File: config.mk
export PLATFORM = asap7
export DESIGN_NAME = pair_reduce_seq_flat
export DESIGN_NICKNAME = d
export VERILOG_FILES = /design/src/rtl/pair_reduce_seq_if.sv /design/src/rtl/pair_reduce_seq.sv /design/src/flat_wrapper.sv
export SDC_FILE = /design/constraint.sdc
export NUM_CORES = 1
export LEC_CHECK = 0
export BUFFER_PORTS_ARGS = -buffer_cell BUFx2_ASAP7_75t_R
export CORE_ASPECT_RATIO = 1.75
export CORE_MARGIN = 3
export CORE_UTILIZATION = 50
export CORNER = BC
export DETAILED_ROUTE_END_ITERATION = 8
export PLACE_DENSITY_LB_ADDON = 0.25
export SLEW_MARGIN = 5
export SYNTH_ARGS = -nofsm -noshare
export SYNTH_HDL_FRONTEND = slang
export SYNTH_SLANG_ARGS = --single-unit
File: constraint.sdc
# times in ps, capacitances in fF
create_clock -name clk -period 150 [get_ports clk]
set_input_delay 15 -clock clk [delete_from_list [all_inputs] [get_ports clk]]
set_output_delay 15 -clock clk [all_outputs]
set_load 3 [all_outputs]
File: src/rtl/pair_reduce_seq_if.sv
`default_nettype none
// ============================================================================
// Module   : pair_reduce_seq_if
// Purpose  : Handshake bundle for pair_reduce_seq. The producer side offers an
//            operand bus plus op select; the consumer side receives the
//            per-pair result flags.
// Signals  : in_data   [WIDTH]    operand bus            (producer -> block)
//            in_mode   [2]        op select              (producer -> block)
//            in_valid  [1]        operand offered        (producer -> block)
//            in_ready  [1]        block can accept       (block -> producer)
//            out_pairs [WIDTH/2]  per-pair result        (block -> consumer)
//            out_valid [1]        result valid           (block -> consumer)
//            out_ready [1]        consumer accepts       (consumer -> block)
// Modports : master = producer/consumer environment, slave = the block.
// Revision : 1.0  initial release
// ============================================================================
interface pair_reduce_seq_if #(
  parameter int WIDTH = 8
);
  logic [WIDTH-1:0]   in_data;
  logic [1:0]         in_mode;
  logic               in_valid;
  logic               in_ready;
  logic [WIDTH/2-1:0] out_pairs;
  logic               out_valid;
  logic               out_ready;

  modport master (
    output in_data, in_mode, in_valid, out_ready,
    input  in_ready, out_pairs, out_valid
  );

  modport slave (
    input  in_data, in_mode, in_valid, out_ready,
    output in_ready, out_pairs, out_valid
  );
endinterface
`default_nettype wire

File: src/rtl/pair_reduce_seq.sv
`default_nettype none
// ============================================================================
// Module   : pair_reduce_seq
// Purpose  : Splits a WIDTH-bit operand into WIDTH/2 adjacent bit pairs and
//            reduces each pair with a selectable op (AND/OR/XOR/XNOR),
//            evaluating LANES pairs per cycle. Result bit k is
//            op(in_data[2k+1], in_data[2k]).
// Ports    : clk   - single clock, rising edge
//            rst_n - asynchronous active-low reset
//            bus   - pair_reduce_seq_if.slave handshake bundle
// Params   : WIDTH - operand width, even and >= 2
//            LANES - pairs per cycle, must divide WIDTH/2
// Timing   : out_valid rises WIDTH/(2*LANES) edges after the accept edge;
//            one transaction per STEPS+2 cycles at most.
// Revision : 1.0  initial release
// ============================================================================
module pair_reduce_seq #(
  parameter int WIDTH = 8,
  parameter int LANES = 1
) (
  input  logic              clk,
  input  logic              rst_n,
  pair_reduce_seq_if.slave  bus
);

  localparam int NPAIRS = WIDTH / 2;
  localparam int STEPS  = WIDTH / (2 * LANES);
  localparam int CW     = (STEPS > 1) ? $clog2(STEPS) : 1;
  localparam logic [CW-1:0] LAST_STEP = CW'(STEPS - 1);

  typedef enum logic [1:0] {
    IDLE = 2'd0,
    CALC = 2'd1,
    HOLD = 2'd2
  } state_e;

  state_e            state_q, state_d;
  logic [WIDTH-1:0]  shreg_q, shreg_d;
  logic [1:0]        mode_q,  mode_d;
  logic [CW-1:0]     cnt_q,   cnt_d;
  logic [NPAIRS-1:0] result_q, result_d;
  logic [LANES-1:0]  lane_res;

  // Lane j always looks at pair j of the shift register; the register is
  // shifted down so that successive steps present successive pair groups.
  always_comb begin
    lane_res = '0;
    for (int j = 0; j < LANES; j++) begin
      case (mode_q)
        2'b00:   lane_res[j] =   shreg_q[2*j+1] & shreg_q[2*j];
        2'b01:   lane_res[j] =   shreg_q[2*j+1] | shreg_q[2*j];
        2'b10:   lane_res[j] =   shreg_q[2*j+1] ^ shreg_q[2*j];
        default: lane_res[j] = ~(shreg_q[2*j+1] ^ shreg_q[2*j]);
      endcase
    end
  end

  always_comb begin
    state_d  = state_q;
    shreg_d  = shreg_q;
    mode_d   = mode_q;
    cnt_d    = cnt_q;
    result_d = result_q;
    case (state_q)
      IDLE: begin
        if (bus.in_valid) begin
          shreg_d  = bus.in_data;
          mode_d   = bus.in_mode;
          cnt_d    = '0;
          result_d = '0;
          state_d  = CALC;
        end
      end
      CALC: begin
        shreg_d = shreg_q >> (2 * LANES);
        cnt_d   = cnt_q + 1'b1;
        // Unrolled over steps so every result bit index is a constant.
        for (int s = 0; s < STEPS; s++) begin
          if (cnt_q == CW'(s)) begin
            for (int j = 0; j < LANES; j++) begin
              result_d[s*LANES+j] = lane_res[j];
            end
          end
        end
        if (cnt_q == LAST_STEP) begin
          state_d = HOLD;
        end
      end
      HOLD: begin
        if (bus.out_ready) begin
          state_d = IDLE;
        end
      end
      default: state_d = IDLE;
    endcase
  end

  always_ff @(posedge clk or negedge rst_n) begin
    if (!rst_n) begin
      state_q  <= IDLE;
      shreg_q  <= '0;
      mode_q   <= 2'b00;
      cnt_q    <= '0;
      result_q <= '0;
    end else begin
      state_q  <= state_d;
      shreg_q  <= shreg_d;
      mode_q   <= mode_d;
      cnt_q    <= cnt_d;
      result_q <= result_d;
    end
  end

  assign bus.in_ready  = (state_q == IDLE);
  assign bus.out_valid = (state_q == HOLD);
  assign bus.out_pairs = result_q;

endmodule
`default_nettype wire
File: src/flat_wrapper.sv
// flat-port wrapper written by rule: the top's interface ports become plain ports
module pair_reduce_seq_flat 
#(
  parameter int WIDTH = 8,
  parameter int LANES = 1
)
  (clk, rst_n, bus_in_data, bus_in_mode, bus_in_valid, bus_out_ready, bus_in_ready, bus_out_pairs, bus_out_valid);
  pair_reduce_seq_if #(.WIDTH(WIDTH)) bus_i ();
  input  logic clk;
  input  logic rst_n;
  input wire logic [$bits(bus_i.in_data)-1:0] bus_in_data;
  input wire logic [$bits(bus_i.in_mode)-1:0] bus_in_mode;
  input wire logic [$bits(bus_i.in_valid)-1:0] bus_in_valid;
  input wire logic [$bits(bus_i.out_ready)-1:0] bus_out_ready;
  output wire logic [$bits(bus_i.in_ready)-1:0] bus_in_ready;
  output wire logic [$bits(bus_i.out_pairs)-1:0] bus_out_pairs;
  output wire logic [$bits(bus_i.out_valid)-1:0] bus_out_valid;
  assign bus_i.in_data = bus_in_data;
  assign bus_i.in_mode = bus_in_mode;
  assign bus_i.in_valid = bus_in_valid;
  assign bus_i.out_ready = bus_out_ready;
  assign bus_in_ready = bus_i.in_ready;
  assign bus_out_pairs = bus_i.out_pairs;
  assign bus_out_valid = bus_i.out_valid;
  pair_reduce_seq #(.WIDTH(WIDTH), .LANES(LANES)) u_core (.clk(clk), .rst_n(rst_n), .bus(bus_i));
endmodule
==> flow_metrics.tcl <==
set metrics [dict create \
    status "complete, but fails checks" \
    violations "setup timing" \
    grt_pass1_vias 1164 \
    start_util_pct 53.5 \
    fmax_mhz 6370 \
    dr.pass1.iters 2 \
    hp-class "input port to register" \
    htreeDepth 1 \
    synth_area_leaders "DFFASRHQNx1, AOI21x1, OA211x2, INVx1, OR3x1" \
    cap_viol_max_count 0 \
    max_slew_margin_pct 82.1 \
    ys_types 24 \
    cts_made_buffers 3 \
    die_y_microns 13.2 \
    power_leakage_nw 10.3 \
    viasPerCell 5.52 \
    critical_path_required_ps 172 \
    tritoncts "done" \
    ys_seq_area_share_pct 46.6 \
    path_clk_slew_ps 25 \
    cell_internal_pwr_uw 820 \
    ys_ff_latch 18 \
    power.share.clock_pct 8.8 \
    wirelength_microns 346 \
    cp-start-kind "register" \
    grt_use_total_pct 3.24 \
    critical_path_class "register to register" \
    dp_hpwl_microns 259 \
    synth_top_area_share_pct 46.6 \
    crit_arrival_ps 179 \
    setup.worst_path.end_class "register" \
    syn_inst 101 \
    fin_ws_ps -6.92 \
    grt_first_pass_wirelength_microns 555 \
    period_share_pct 105 \
    dieArea_sq_um 133 \
    total_switching_power_uw 515 \
    synthTopCellsByCount "DFFASRHQNx1, INVx1, OR3x1" \
    routedWlPerCell_microns 1.64 \
    chipWidth_microns 10.1 \
    grt_max_degree 19 \
    num_vias 1164 \
    clock_sinks 18 \
    numPortBuffers 19 \
    first_iter_violations 30 \
    async_flop_share_pct 100 \
    rows 25 \
    nets 176 \
    worstSkewPairLatency_ps 34 \
    layout-drive-gt1-share_pct 45.3 \
    synth_top_cell_by_area "DFFASRHQNx1" \
    syn_to_final_growth_pct 40.9 \
    gp_congestion 0.495 \
    whs_ps 3.67 \
    synth_warnings 1 \
    period_minus_slack_ps 157 \
    setup_viol 13 \
    postRouteAntennaNets 0 \
    synth-main-ff-cell "DFFASRHQNx1" \
    cts-root-buf "BUFx2" \
    swShare_pct 38.6 \
    syn_area_sq_um 14.6 \
    p_per_area_mw_per_mm2 64700 \
    diodes 0 \
    rsz0062_at_grt "yes" \
    cp_max_fo 6 \
    hold_violations 0 \
    power.total_mw 1.34 \
    drv_slew 0 \
    max_slew.worst_pin.slew_ps 57.4 \
    yosysMostFrequentCell "DFFASRHQNx1" \
    ir_worst_vdd_mv 15.3 \
    avgSynthCellArea_sq_um 0.145 \
    seqPwrFrac_pct 29.1 \
    core_sq_um 27.3 \
    ios 20 \
    clock_skew_ps 2.90 \
    p_comb_share_pct 62.1 \
    drc 0 \
    cts_buffer_depth 2 \
    grt-ovfl-total 0 \
]
[repair_timing]
action,in CTS,in global routing
hold endpoints to repair,23,0
hold buffers,8,0
pin swaps,6,5
setup buffers,4,1
setup endpoints to repair,11,15
gates resized for setup,9,3
[worst paths after layout]
kind,depth (start not counted),slack (ps),startpoint,to
max in group asynchronous,3,130,rst_n,u_core.shreg_q[1]
worst max-delay path,5,-7,u_core.state_q[0],u_core.bus.out_pairs[1]
min in group asynchronous,3,8,rst_n,u_core.mode_q[1]
worst max register to register,5,-7,u_core.state_q[0],u_core.bus.out_pairs[1]
worst min register to register,1,39,u_core.shreg_q[5],u_core.shreg_q[5]
worst min-delay path,3,4,bus_in_mode[0],u_core.mode_q[0]
[layout make-up]
type | count | area (sq um)
clock buffer | 4 | 0.394
sequential | 18 | 6.82
fill | 148 | 6.71
tap | 50 | 1.46
multi-input combinational | 60 | 6.56
inverter | 19 | 0.948
timing repair buffer | 42 | 3.66
tie | 18 | 0.787
[registers in the layout (all words and copies together), names as in the netlist]
register	count
u_core.bus.out_pairs	4
u_core.cnt_q	2
u_core.mode_q	2
u_core.shreg_q	8
u_core.state_q	2
[per-stage QoR]
stage / utilization (%) / instances / instance area, sq um / setup TNS (ps) / worst slack [ps]
floorplan: - / 118 / 15.4 / -0.180 / -0.180
global placement: 68.9 / 194 / 18.8 / -1.15 / -1.15
detailed placement: 68.9 / 194 / 18.8 / -10.2 / -3.81
CTS: 74.8 / 210 / 20.4 / -27.9 / -5.81
global route: 75.5 / 211 / 20.6 / -94.5 / -9.25
finish: 75.5 / 211 / 20.6 / -50.5 / -6.92
[metal layers]
metal  track usage, %  routed length (microns)
M2               5.54                      107
M3               7.03                      187
M4               2.01                       41
M5               1.06                       11
M6                  0                        0
M7                  0                        0
[placed cells by master (no fill, tap or decap), types with 5 or more instances in the layout]
master / count
DFFASRHQNx1: 18
AO21x2: 5
AO21x1: 5
OA211x2: 7
BUFx6f: 6
BUFx2: 28
INVx1: 17
BUFx3: 11
OR3x1: 8
TIEHIx1: 18
AOI21x1: 7
[worst max-delay path, cell delays in order (launching register included)]
cell         delay, ps
DFFASRHQNx1         50
BUFx3               21
INVx4                9
AND2x4              16
AND4x2              31
AO21x2              16
[power groups by stage]
stage | combinational (mW) | sequential [mW] | clock [mW]
after floorplan | 0.587 | 0.393 | 0
after global placement | 0.728 | 0.398 | 0
after detailed placement | 0.739 | 0.402 | 0
after CTS | 0.802 | 0.388 | 0.116
after global routing | 0.865 | 0.394 | 0.121
final | 0.830 | 0.388 | 0.118
[logic make-up (layout without fill, tap and decap cells)]
logic type / Yosys count / after routing / synth area share, %
buffers and inverters: 22 / 65 / 9.36
AOI/OAI and AO/OA: 34 / 34 / 26.5
DFF: 18 / 18 / 46.6
other: 1 / 18 / 0.299
xor gates and xnor gates: 1 / 1 / 1.20
and+or+nand+nor: 25 / 25 / 16.0
Power figures use the tool's default switching activity.
